### src/rtl/shift_reg_pkg.sv
// Shared types and the single-step datapath function for shift_reg_universal.
// step() works on a zero-extended MaxWidth vector so any WIDTH up to MaxWidth can reuse it.
package shift_reg_pkg;

  localparam int unsigned MaxWidth = 64;

  typedef enum logic [2:0] {
    MODE_HOLD,
    MODE_LOAD,
    MODE_SHL,
    MODE_SHR,
    MODE_ROL,
    MODE_ROR,
    MODE_CLR,
    MODE_INV
  } mode_t;

  typedef enum logic {
    ST_IDLE,
    ST_BURST
  } state_t;

  function automatic logic is_shift(mode_t m);
    return (m == MODE_SHL) || (m == MODE_SHR) || (m == MODE_ROL) || (m == MODE_ROR);
  endfunction

  // Returns {sout_next, q_next}. LOAD is resolved by the caller since it needs d.
  // q must arrive with bits at and above width cleared.
  function automatic logic [MaxWidth:0] step(logic [MaxWidth-1:0] q, int unsigned width,
                                             mode_t mode, logic sin, logic sout);
    logic [MaxWidth-1:0] q_n;
    logic [MaxWidth-1:0] mask;
    logic [MaxWidth-1:0] top;
    logic                msb;
    logic                so;
    mask = '0;
    for (int unsigned i = 0; i < MaxWidth; i++) mask[i] = (i < width);
    top = q >> (width - 1);
    msb = top[0];
    so  = sout;
    q_n = q;
    case (mode)
      MODE_SHL: begin
        q_n = (q << 1) | MaxWidth'(sin);
        so  = msb;
      end
      MODE_SHR: begin
        q_n = (q >> 1) | (MaxWidth'(sin) << (width - 1));
        so  = q[0];
      end
      MODE_ROL: begin
        q_n = (q << 1) | MaxWidth'(msb);
        so  = msb;
      end
      MODE_ROR: begin
        q_n = (q >> 1) | (MaxWidth'(q[0]) << (width - 1));
        so  = q[0];
      end
      MODE_CLR: q_n = '0;
      MODE_INV: q_n = ~q;
      default:  q_n = q;
    endcase
    return {so, q_n & mask};
  endfunction

endpackage

### src/rtl/shift_reg_universal.sv
// WIDTH-bit universal register: per-cycle modes plus a counted burst-shift engine
// with start/busy/done handshake.
module shift_reg_universal
  import shift_reg_pkg::*;
#(
  parameter int unsigned       WIDTH       = 8,
  parameter logic [WIDTH-1:0]  RESET_VALUE = '0,
  localparam int unsigned      CNT_W       = $clog2(WIDTH + 1)
) (
  input  logic             clock,
  input  logic             nreset,
  input  logic [2:0]       mode,
  input  logic [WIDTH-1:0] d,
  input  logic             sin,
  input  logic             start,
  input  logic [CNT_W-1:0] count,
  output logic [WIDTH-1:0] q,
  output logic [WIDTH-1:0] nq,
  output logic             sout,
  output logic             busy,
  output logic             done
);

  state_t           state_q, state_d;
  logic [WIDTH-1:0] q_q, q_d;
  logic             sout_q, sout_d;
  logic             busy_q, busy_d;
  logic             done_q, done_d;
  mode_t            mode_lat_q, mode_lat_d;
  logic             sin_lat_q, sin_lat_d;
  logic [CNT_W-1:0] rem_q, rem_d;

  mode_t             step_mode;
  logic              step_sin;
  logic [MaxWidth:0] res;
  logic [CNT_W-1:0]  cnt_sat;

  assign cnt_sat = (count > CNT_W'(WIDTH)) ? CNT_W'(WIDTH) : count;

  always_comb begin
    state_d    = state_q;
    q_d        = q_q;
    sout_d     = sout_q;
    busy_d     = busy_q;
    done_d     = 1'b0;
    mode_lat_d = mode_lat_q;
    sin_lat_d  = sin_lat_q;
    rem_d      = rem_q;

    // In a burst the latched operation replaces the live inputs.
    step_mode = mode_t'(mode);
    step_sin  = sin;
    if (state_q == ST_BURST) begin
      step_mode = mode_lat_q;
      step_sin  = sin_lat_q;
    end
    res = step(MaxWidth'(q_q), WIDTH, step_mode, step_sin, sout_q);

    unique case (state_q)
      ST_IDLE: begin
        if (start && is_shift(step_mode)) begin
          if (cnt_sat == '0) begin
            done_d = 1'b1;
          end else begin
            q_d        = res[WIDTH-1:0];
            sout_d     = res[MaxWidth];
            mode_lat_d = step_mode;
            sin_lat_d  = sin;
            rem_d      = cnt_sat - CNT_W'(1);
            if (cnt_sat == CNT_W'(1)) begin
              done_d = 1'b1;
            end else begin
              state_d = ST_BURST;
              busy_d  = 1'b1;
            end
          end
        end else if (step_mode == MODE_LOAD) begin
          q_d = d;
        end else begin
          q_d    = res[WIDTH-1:0];
          sout_d = res[MaxWidth];
        end
      end
      ST_BURST: begin
        q_d    = res[WIDTH-1:0];
        sout_d = res[MaxWidth];
        rem_d  = rem_q - CNT_W'(1);
        if (rem_q == CNT_W'(1)) begin
          state_d = ST_IDLE;
          busy_d  = 1'b0;
          done_d  = 1'b1;
        end
      end
      default: state_d = ST_IDLE;
    endcase
  end

  always_ff @(posedge clock or negedge nreset) begin
    if (!nreset) begin
      state_q    <= ST_IDLE;
      q_q        <= RESET_VALUE;
      sout_q     <= 1'b0;
      busy_q     <= 1'b0;
      done_q     <= 1'b0;
      mode_lat_q <= MODE_HOLD;
      sin_lat_q  <= 1'b0;
      rem_q      <= '0;
    end else begin
      state_q    <= state_d;
      q_q        <= q_d;
      sout_q     <= sout_d;
      busy_q     <= busy_d;
      done_q     <= done_d;
      mode_lat_q <= mode_lat_d;
      sin_lat_q  <= sin_lat_d;
      rem_q      <= rem_d;
    end
  end

  if (WIDTH < MaxWidth) begin : g_unused
    logic unused_res_hi;
    assign unused_res_hi = ^res[MaxWidth-1:WIDTH];
  end

  assign q    = q_q;
  assign nq   = ~q_q;
  assign sout = sout_q;
  assign busy = busy_q;
  assign done = done_q;

endmodule

### config.mk
export PLATFORM = ihp-sg13g2
export DESIGN_NAME = shift_reg_universal
export DESIGN_NICKNAME = d
export VERILOG_FILES = /design/src/rtl/shift_reg_pkg.sv /design/src/rtl/shift_reg_universal.sv
export SDC_FILE = /design/constraint.sdc
export NUM_CORES = 1
export LEC_CHECK = 0
export BUFFER_PORTS_ARGS = -buffer_cell sg13g2_buf_2
export CORE_ASPECT_RATIO = 0.75
export CORE_MARGIN = 20
export CORE_UTILIZATION = 46
export CTS_BUF_LIST = sg13g2_buf_8
export DETAILED_ROUTE_END_ITERATION = 8
export PLACE_DENSITY = 0.81
export SLEW_MARGIN = 20
export SYNTH_ARGS = -nofsm -noshare
export SYNTH_HDL_FRONTEND = slang
export SYNTH_SLANG_ARGS = --single-unit
export TNS_END_PERCENT = 1
### constraint.sdc
create_clock -name clock -period 0.9 [get_ports clock]
set_input_delay 0.045 -clock clock [delete_from_list [all_inputs] [get_ports clock]]
set_output_delay 0.045 -clock clock [all_outputs]
set_load 0.1 [all_outputs]
==> run metrics, run 1 <==
pre-CTS WS=-0.206 ns; initial antenna violation count=0; R2R Path Start=mode_lat_q[2]$_DFFE_PN0P_; Final HPWL DP=4990 um; Fmax achieved=896 MHz; Tcrit/Tclk final=1.24; net switching power=2.66 mW; sequential share of power=0.349; DRC viols=0; later-pin clock latency in the skew report=0.14 ns; CP max FO=4; clock skew=0.00443 ns; mapped cell area=0.00240 sq mm; crit-path leading delay family=multiplexers; WL Metal3=2590 um; die area=0.0127 sq mm; antenna cells=0; # Taps=0; DR top layer=Metal5; Critical Path Max Stage Delay=0.19 ns; Ports=38; crit path kind=reg2reg; Die Width=123 um; Startpoint Class=register; Bufs and invs on worst path=1; dpl cell area=0.00313 sq mm; H-Tree Depth=2; Starting Density=0.511; post-route cell area=0.00339 sq mm; antenna-violating nets left=0; clk root buf=buf_8; CP endpoint kind=register; via count=1542; synth cell count leaders=dfrbpq_1, a221oi_1, nor2_1, inv_1; Syn Inst Count=155; Chip Height=103 um; Clock power frac=0.109; num rows=15; final WL=6310 um; Core ar.=0.00471 sq mm; setup total negative slack=-1.93 ns; WHS=0.0915 ns; share of cells above drive strength 1=0.398; Metal4 wire len=459 um; clk slew on worst S/H paths=0.03 ns; DR vias/cell=6.32; Setup WS post-layout=-0.216 ns; TritonCTS clock tree=done; Worst Setup SP=mode_lat_q[2]$_DFFE_PN0P_; Max clock buf depth=2; Synth area leaders=dfrbpq_1, a221oi_1, mux2_1, nor2_1, and2_1; Hold Crit Class=in2reg; Layout area overhead=40.8%; worst slew pin tran=0.239 ns; Synth Warn #=1; Max rail drop VDD=0.0106 V; Seq cells post-synth=20; Critical Path Most Common Cell=mux2_1; CTS sink cnt=20; Crit-path slowest cell=dfrbpq_2; outcome=complete, but fails checks; fillcell total=219; Max Cap Violations=0; top-count cell post-synth=dfrbpq_1; Synth area leader=dfrbpq_1; failing checks=negative setup slack; DRT iter0 DRCs=147; RSZ-0062 raised after global routing=yes; fin. max-slew vios=0; Mapped Avg Cell Area=15.5 sq um; min cycle time layout=1.12 ns; Lkg Pwr=110 nW; IO buf count=37; max-fanout violation count=0; Seq/Total Area, Yosys=0.408; Num CTS Buffers=5; Comb power frac=0.542; pwr/cell area=1800 mW/mm^2; grt total ovfl=0; Sw Ratio=0.437; Pint=3.42 mW; Worst EP required=0.92 ns; Post-layout nets=262; Global Route Usage Sum=0.0709; syn nets=174; Metal2 Wirelength=3250 um; Final Hold Fails=0; gpl congestion=0.524; first-pass GRT wire length=10200 um; First-pass DRT Iterations=4; pin count of the biggest net entering global routing=9; vias in the first global route=1633; Worst Path Arrival=1.14 ns; DR WL/cell=25.9 um; top_reg_cell synth=dfrbpq_1; Max transition margin=0.905; endpoints failing setup=16; worst hold path startpoint=d[0]; Yosys cell types=31; share of Yosys cell area claimed by the top area cell type=0.408; CP Cell Sequence=xor2_1, mux2_1, nand3_1, buf_2, mux2_1, nor2b_2
[cells by family after synthesis]
logic type,share of synthesized area
buffers and inverters,0.0408
and+or+nand+nor,0.238
muxes,0.0921
AOI/OAI and AO/OA,0.186
xor gates and xnor gates,0.0362
DFF,0.408
[worst paths after layout]
path / end / slack, ns / cells after the start
setup / recovery: rem_q[0]$_DFFE_PN0P_ / -0.22 / 6
hold / removal: q[0]$_DFFE_PN0P_ / 0.09 / 3
setup reg to reg: rem_q[0]$_DFFE_PN0P_ / -0.22 / 6
hold reg to reg: busy$_DFFE_PN0P_ / 0.31 / 2
max in group asynchronous: mode_lat_q[1]$_DFFE_PN0P_ / 0.46 / 2
min in group asynchronous: q[7]$_DFFE_PN0P_ / 0.15 / 1
[tightest hold or removal path, stage by stage]
cell and delay (ns):
buf_2 0.06, nor2_1 0.06, a221oi_1 0.04
[cell type report]
class / count / area [sq um] / area share
Clock buffer: 5 / 118 / 0.0348
Clock inverter: 3 / 16.3 / 0.00482
Inverter: 11 / 112 / 0.0332
Multi-Input combinational cell: 120 / 1370 / 0.406
Sequential cell: 20 / 1000 / 0.295
Timing Repair Buffer: 85 / 766 / 0.226
[sequential cells by signal, summed over array words and instances, names as in the netlist]
| signal | cells |
|---|---|
| q | 8 |
| rem_q | 4 |
| mode_lat_q | 3 |
| busy | 1 |
| done | 1 |
| sin_lat_q | 1 |
| sout | 1 |
| state_q | 1 |
[per-stage QoR]
stage	util	std cells	power (mW)
final	0.719	244	6.08
after floorplan	-	155	4.41
after global routing	0.719	244	6.38
after global placement	0.665	232	5.13
after CTS	0.710	242	6.00
after detailed placement	0.665	232	5.23
[power groups by stage]
| stage | clock network, mW | registers [mW] | logic, mW |
|---|---|---|---|
| 2_1_floorplan | 0 | 2.72 | 1.69 |
| 3_3_place_gp | 0 | 2.10 | 3.03 |
| 3_5_place_dp | 0 | 2.12 | 3.10 |
| 4_1_cts | 0.678 | 2.12 | 3.20 |
| 5_1_grt | 0.716 | 2.16 | 3.50 |
| 6_report | 0.665 | 2.12 | 3.30 |
[metal layers]
| layer | vias to the layer above | GRT usage |
|---|---|---|
| Metal5 | - | 0 |
| Metal4 | 2 | 0.00666 |
| Metal3 | 78 | 0.106 |
| Metal2 | 706 | 0.182 |
| Metal1 | 756 | - |
[cell usage in the layout (no fill, tap or decap)]
| cell type | count |
|---|---|
| nand3_1 | 5 |
| and2_1 | 10 |
| xnor2_1 | 1 |
| nor2b_2 | 3 |
| mux2_1 | 8 |
| nor3_1 | 3 |
| or4_1 | 1 |
| nand2_2 | 4 |
| nor2b_1 | 3 |
| o21ai_1 | 7 |
| dfrbpq_1 | 9 |
| nand3b_1 | 1 |
| a21oi_2 | 1 |
| nand4_1 | 1 |
| a21o_1 | 1 |
| inv_1 | 5 |
| nor2_1 | 16 |
| xor2_1 | 5 |
| a22oi_1 | 3 |
| nand2_1 | 6 |
| a221oi_1 | 18 |
| inv_8 | 1 |
| nor4_2 | 1 |
| buf_8 | 8 |
| or2_1 | 1 |
| buf_2 | 51 |
| buf_4 | 1 |
| nor2_2 | 3 |
| buf_1 | 30 |
| a21o_2 | 1 |
| inv_2 | 1 |
| inv_4 | 7 |
| mux2_2 | 4 |
| or3_1 | 1 |
| and3_1 | 1 |
| a21oi_1 | 6 |
| nor4_1 | 2 |
| nand2b_1 | 3 |
| dfrbpq_2 | 11 |
[timing repair]
item | 4_1_cts | 5_1_grt
gates resized for setup | 13 | 6
hold buffers | 0 | 0
setup endpoints to repair | 20 | 20
endpoints found under the hold margin | 0 | 0
pin swaps | 2 | 7
setup buffers | 2 | 2
(Power assumes the default switching activity.)
==> inputs of run 2 (changes only) <==
--- a/config.mk
+++ b/config.mk
@@ -8,10 +8,10 @@
 export BUFFER_PORTS_ARGS = -buffer_cell sg13g2_buf_2
 export CORE_ASPECT_RATIO = 0.75
 export CORE_MARGIN = 20
-export CORE_UTILIZATION = 46
+export CORE_UTILIZATION = 40
 export CTS_BUF_LIST = sg13g2_buf_8
 export DETAILED_ROUTE_END_ITERATION = 8
-export PLACE_DENSITY = 0.81
+export PLACE_DENSITY = 0.72
 export SLEW_MARGIN = 20
 export SYNTH_ARGS = -nofsm -noshare
 export SYNTH_HDL_FRONTEND = slang
==> constraint.sdc (replaced) <==
create_clock -name clock -period 0.9 [get_ports clock]
set_input_delay 0.09 -clock clock [delete_from_list [all_inputs] [get_ports clock]]
set_output_delay 0.09 -clock clock [all_outputs]
set_load 0.1 [all_outputs]
==> run 2 against run 1 <==
Against the previous run:
- the flow still finishes with violations (negative setup slack)
- sequential share of layout area is 0.48 points higher
- combinational power down 5%
- wire length is 9.7% lower
- cell area shrank 1.6%
- setup slack improved by 0.046 ns
- clock skew decreased by 0.0021 ns
- flip-flop and latch count stayed put
- first-iteration DRC count down 41%
- critical path type unchanged
- largest cell class unchanged
- largest power group unchanged
==> run metrics, run 2 (synthesized netlist as in run 1, its figures left out) <==
# Taps=0 (unchanged); Post-layout nets=257 (-1.9%); Setup WS post-layout=-0.170 ns (+0.0459 ns); CP max FO=4 (unchanged); TritonCTS clock tree=done; vias in the first global route=1466 (-10%); post-route cell area=0.00333 sq mm (-1.6%); IO buf count=37 (unchanged); Chip Height=107 um (+4.4%); Hold Crit Class=in2reg; GR Layer Usage Metal2=0.156 (-0.0252); Die Width=130 um (+4.9%); final WL=5690 um (-9.7%); Max clock buf depth=2 (unchanged); num rows=17 (+2); Core ar.=0.00574 sq mm (+22%); Layout Cells excl Fill=238 (-2.5%); Global Route Usage Sum=0.0593 (-0.0116); share of cells above drive strength 1=0.378 (-0.0194); pwr/cell area=1780 mW/mm^2 (-0.96%); total power=5.93 mW (-2.5%); RSZ-0062 raised after global routing=yes; Lkg Pwr=172 nW (+56%); clock skew=0.00229 ns (-0.00214 ns); DR WL/cell=23.9 um (-7.5%); pin count of the biggest net entering global routing=9 (unchanged); clk root buf=buf_8; dpl cell area=0.00314 sq mm (+0.23%); leading cell type in the layout, fill and taps excluded=buf_2; clk slew on worst S/H paths=0.03 ns (about the same); fin. max-slew vios=0 (unchanged); die area=0.0139 sq mm (+9.5%); Max rail drop VDD=0.0179 V (+69%); R2R depth=6 (unchanged); First-pass DRT Iterations=4 (unchanged); GR Util Metal3=0.0894 (-0.0165); busiest grt layer=Metal2; CP endpoint kind=register; Final HPWL DP=4560 um (-8.5%); max-fanout violation count=0 (unchanged); Max Cap Violations=0 (unchanged); DR vias/cell=6.07 (-4.0%); Startpoint Class=register; grt total ovfl=0 (unchanged); post-layout util=0.581 (-0.138); failing checks=negative setup slack; Num CTS Buffers=5 (unchanged); Layout area overhead=38.6%; initial antenna violation count=0 (unchanged); worst slew pin tran=0.218 ns (-0.0210 ns); DRC viols=0 (unchanged); later-pin clock latency in the skew report=0.14 ns (about the same); hold bufs inserted after CTS=0 (unchanged); antenna cells=0 (unchanged); Max transition margin=0.913 (+0.00836); first-pass GRT wire length=9150 um (-10%); gpl congestion=0.477 (-8.9%); fillcell total=321 (+47%); Tcrit/Tclk final=1.19 (-0.0510); Metal4 Usage GRT=0 (-0.00666); WHS=0.136 ns (+0.0448 ns); Fmax achieved=935 MHz (+4.3%); Hold Path Depth=3 (unchanged); CTS sink cnt=20 (unchanged); Worst Path Arrival=1.09 ns (-0.05 ns); antenna-violating nets left=0 (unchanged); Starting Density=0.419 (-0.0916); DRT iter0 DRCs=86 (-41%); Worst EP required=0.92 ns (about the same); Largest register FFs=8 (unchanged); Final Hold Fails=0 (unchanged); via count=1444 (-6.4%); Ports=38 (unchanged); endpoints failing setup=13 (-3); H-Tree Depth=2 (unchanged); Post-CTS Setup Repair Bufs=0 (-2); crit path kind=reg2reg; most frequent cells in the layout=buf_2, buf_1, a221oi_1; min cycle time layout=1.07 ns (-0.0459 ns); DP Cell Count=231 (-0.43%); outcome=complete, but fails checks
## run 2: cell types whose count changed in the layout (fill, tap and decap cells not counted), sizes merged
cell and change:
inv -1, buf -5
## run 2: worst paths after layout
path / from / endpoint / slack [ns]
setup / recovery: mode_lat_q[2]$_DFFE_PN0P_ / rem_q[0]$_DFFE_PN0P_ / -0.17
hold / removal: d[1] / q[1]$_DFFE_PN0P_ / 0.14
setup reg to reg: mode_lat_q[2]$_DFFE_PN0P_ / rem_q[0]$_DFFE_PN0P_ / -0.17
hold reg to reg: busy$_DFFE_PN0P_ / busy$_DFFE_PN0P_ / 0.28
max in group asynchronous: nreset / busy$_DFFE_PN0P_ / 0.43
min in group asynchronous: nreset / q[1]$_DFFE_PN0P_ / 0.21
## run 2: through the flow
stage,TNS (ns),setup WS [ns]
final,-1.57,-0.170
after global routing,-2.44,-0.218
after CTS,-1.47,-0.156
after floorplan,-0.954,-0.0971
after detailed placement,-2.53,-0.205
after global placement,-1.93,-0.135
## run 2: layer usage
| metal | up-vias | wire [um] |
|---|---|---|
| Metal5 | - | 0 |
| Metal4 | 0 | 115 |
| Metal3 | 35 | 2370 |
| Metal2 | 661 | 3210 |
| Metal1 | 748 | - |
## run 2: area by class of cell
class | count | area [sq um] | area share
Multi-Input combinational cell | 120 | 1350 | 0.406
Clock inverter | 2 | 10.9 | 0.00327
Clock buffer | 5 | 118 | 0.0354
Timing Repair Buffer | 80 | 738 | 0.222
Inverter | 11 | 111 | 0.0332
Sequential cell | 20 | 1000 | 0.300
## run 2: repair_timing
action | in CTS | in global routing
pin swaps | 7 | 3
setup endpoints to repair | 20 | 19
gates resized for setup | 12 | 4
## run 2: where the power goes
part / internal, mW / switching (mW)
sequential: 1.82 / 0.299
combinational: 1.12 / 2.02
clock: 0.416 / 0.247
total: 3.36 / 2.57
## run 2: worst max-delay path, stage by stage, from the launching register on
cell and delay [ns]:
dfrbpq_2 0.20, xor2_1 0.17, mux2_1 0.15, nand3_1 0.13, buf_2 0.13, mux2_1 0.14
nor2b_2 0.04
==> inputs of run 3 (changes only) <==
==> constraint.sdc (replaced) <==
create_clock -name clock -period 0.95 [get_ports clock]
set_input_delay 0.095 -clock clock [delete_from_list [all_inputs] [get_ports clock]]
set_output_delay 0.095 -clock clock [all_outputs]
set_load 0.1 [all_outputs]
==> run 3 against run 2 <==
Against the previous run:
- non-clock buffer count is 1 higher
- critical path type unchanged
- sequential share of layout area unchanged
- the flow still finishes with violations (negative setup slack)
- worst hold slack barely moved
- cell count rose by 0.84%
- clock power decreased by 5.3%
- die area stayed put
==> run metrics, run 3 (synthesized netlist as in run 1, its figures left out) <==
leading cell type in the layout, fill and taps excluded=buf_2; total power=5.65 mW (-4.7%); Max clock buf depth=2 (unchanged); antenna-violating nets left=0 (unchanged); DR WL/cell=24.0 um (+0.23%); crit path kind=reg2reg; CP max FO=6 (+2); clk slew on worst S/H paths=0.03 ns (about the same); Hold Crit Class=in2reg; Worst Path Arrival=1.04 ns (-0.05 ns); DRT iter0 DRCs=87 (+1.2%); Fmax achieved=959 MHz (+2.6%); via count=1425 (-1.3%); WHS=0.136 ns (-0.000462 ns); Die Width=130 um (unchanged); Post-layout nets=258 (+0.39%); Final HPWL DP=4620 um (+1.3%); CP Cell Sequence=buf_1, mux2_2, buf_1, nand3_1, and3_1, a221oi_1; CTS sink cnt=20 (unchanged); failing checks=negative setup slack; min cycle time layout=1.04 ns (-0.0272 ns); Final Hold Fails=0 (unchanged); vias in the first global route=1511 (+3.1%); Tcrit/Tclk final=1.10 (-0.0912); clk root buf=buf_8; Max Cap Violations=0 (unchanged); Max rail drop VDD=0.0171 V (-4.4%); # Taps=0 (unchanged); fin. max-slew vios=0 (unchanged); Metal2 Wirelength=3200 um (-0.34%); Layout area overhead=38.6% (unchanged); RSZ-0062 raised after global routing=yes; Critical Path Max Stage Delay=0.22 ns (+0.02 ns); Bufs and invs on worst path=2 (+1); later-pin clock latency in the skew report=0.14 ns (about the same); Startpoint Class=register; grt total ovfl=0 (unchanged); outcome=complete, but fails checks; Setup WS post-layout=-0.0928 ns (+0.0772 ns); Chip Height=107 um (unchanged); WL Metal3=2380 um (+0.34%); clock skew=0.00242 ns (+0.000126 ns); die area=0.0139 sq mm (unchanged); gpl congestion=0.478 (about the same); num rows=17 (unchanged); share of cells above drive strength 1=0.388 (+0.00935); IO buf count=37 (unchanged); Core ar.=0.00574 sq mm (unchanged); DRC viols=0 (unchanged); Starting Density=0.419 (unchanged); Metal4 wire len=178 um (+55%); final WL=5760 um (+1.1%); First-pass DRT Iterations=4 (unchanged); Worst EP required=0.95 ns (+0.03 ns); initial antenna violation count=0 (unchanged); Ports=38 (unchanged); antenna cells=0 (unchanged); endpoints failing setup=13 (unchanged); worst slew pin tran=0.252 ns (+0.0338 ns); Max transition margin=0.899 (-0.0135); Largest register FFs=8 (unchanged); crit-path leading delay family=flip-flops; Lkg Pwr=170 nW (-0.76%); Critical Path Most Common Cell=buf_1; first-pass GRT wire length=9260 um (+1.2%); pwr/cell area=1700 mW/mm^2 (-4.7%); Layout Cells excl Fill=240 (+0.84%); H-Tree Depth=2 (unchanged); Global Route Usage Sum=0.0597 (+0.000379); max-fanout violation count=0 (unchanged); Num CTS Buffers=5 (unchanged); TritonCTS clock tree=done; hold bufs inserted after CTS=0 (unchanged); DP Cell Count=232 (+0.43%); Crit-path slowest cell=dfrbpq_2; CP endpoint kind=register; most frequent cells in the layout=buf_2, buf_1, a221oi_1; setup total negative slack=-0.847 ns (+0.721 ns); DR vias/cell=5.94 (-2.1%); pin count of the biggest net entering global routing=9 (unchanged)
[run 3: cell count changes in the layout (fill, tap and decap cells not counted)]
cell	delta
buf_4	+1
nor2b_1	-1
nand2_2	+2
inv_1	+1
nor2b_2	+1
buf_8	-2
buf_1	+1
buf_2	+1
nand2_1	-2
[run 3: layout make-up]
cell class / instances / area (sq um)
fillers: 332 / 2410
multi-input cells: 120 / 1360
flip-flops and latches: 20 / 1000
repair buffers: 81 / 722
clock buffers: 5 / 118
inverters: 11 / 111
clock inverters: 3 / 16.3
[run 3: repair_timing]
action | 4_1_cts | 5_1_grt
endpoints found under the hold margin | 0 | 0
resized for setup | 10 | 7
setup buffers | 0 | 0
setup endpoints to repair | 20 | 20
pin swaps | 8 | 0
gates cloned | 0 | 0
[run 3: final timing paths]
kind                                   start          endpoint  slack (ns)  cells after the start
max                        state_q$_DFF_PN0_  q[7]$_DFFE_PN0P_       -0.09                      6
min                                     d[2]  q[2]$_DFFE_PN0P_        0.14                      3
max reg2reg                state_q$_DFF_PN0_  q[7]$_DFFE_PN0P_       -0.09                      6
min reg2reg                 busy$_DFFE_PN0P_  busy$_DFFE_PN0P_        0.29                      2
max in group asynchronous             nreset    done$_DFF_PN0_        0.54                      2
min in group asynchronous             nreset  q[0]$_DFFE_PN0P_        0.20                      1
[run 3: stage by stage]
stage / cell area, sq um / worst slack (ns) / util
6_report: 3330 / -0.0928 / 0.581
5_1_grt: 3330 / -0.200 / 0.581
4_1_cts: 3300 / -0.0934 / 0.576
3_5_place_dp: 3120 / -0.115 / 0.544
3_3_place_gp: 3120 / -0.116 / 0.544
2_1_floorplan: 2490 / -0.0471 / -
[run 3: tightest hold or removal path, delay by kind of cell]
family | cells | cell delay, ns
buffers and inverters | 1 | 0.06
AND/OR/NAND/NOR | 1 | 0.06
AO/OA/AOI/OAI | 1 | 0.04
[run 3: routing by layer]
layer / up-vias / GRT usage / part of all wire
Metal5: - / 0 / 0
Metal4: 0 / 0 / 0.031
Metal3: 34 / 0.0894 / 0.41
Metal2: 637 / 0.158 / 0.56
Metal1: 754 / - / -
[run 3: power breakdown]
group	switching, mW	total (mW)	internal, mW
clock network	0.231	0.628	0.397
registers	0.293	2.02	1.72
logic	1.92	3.00	1.08
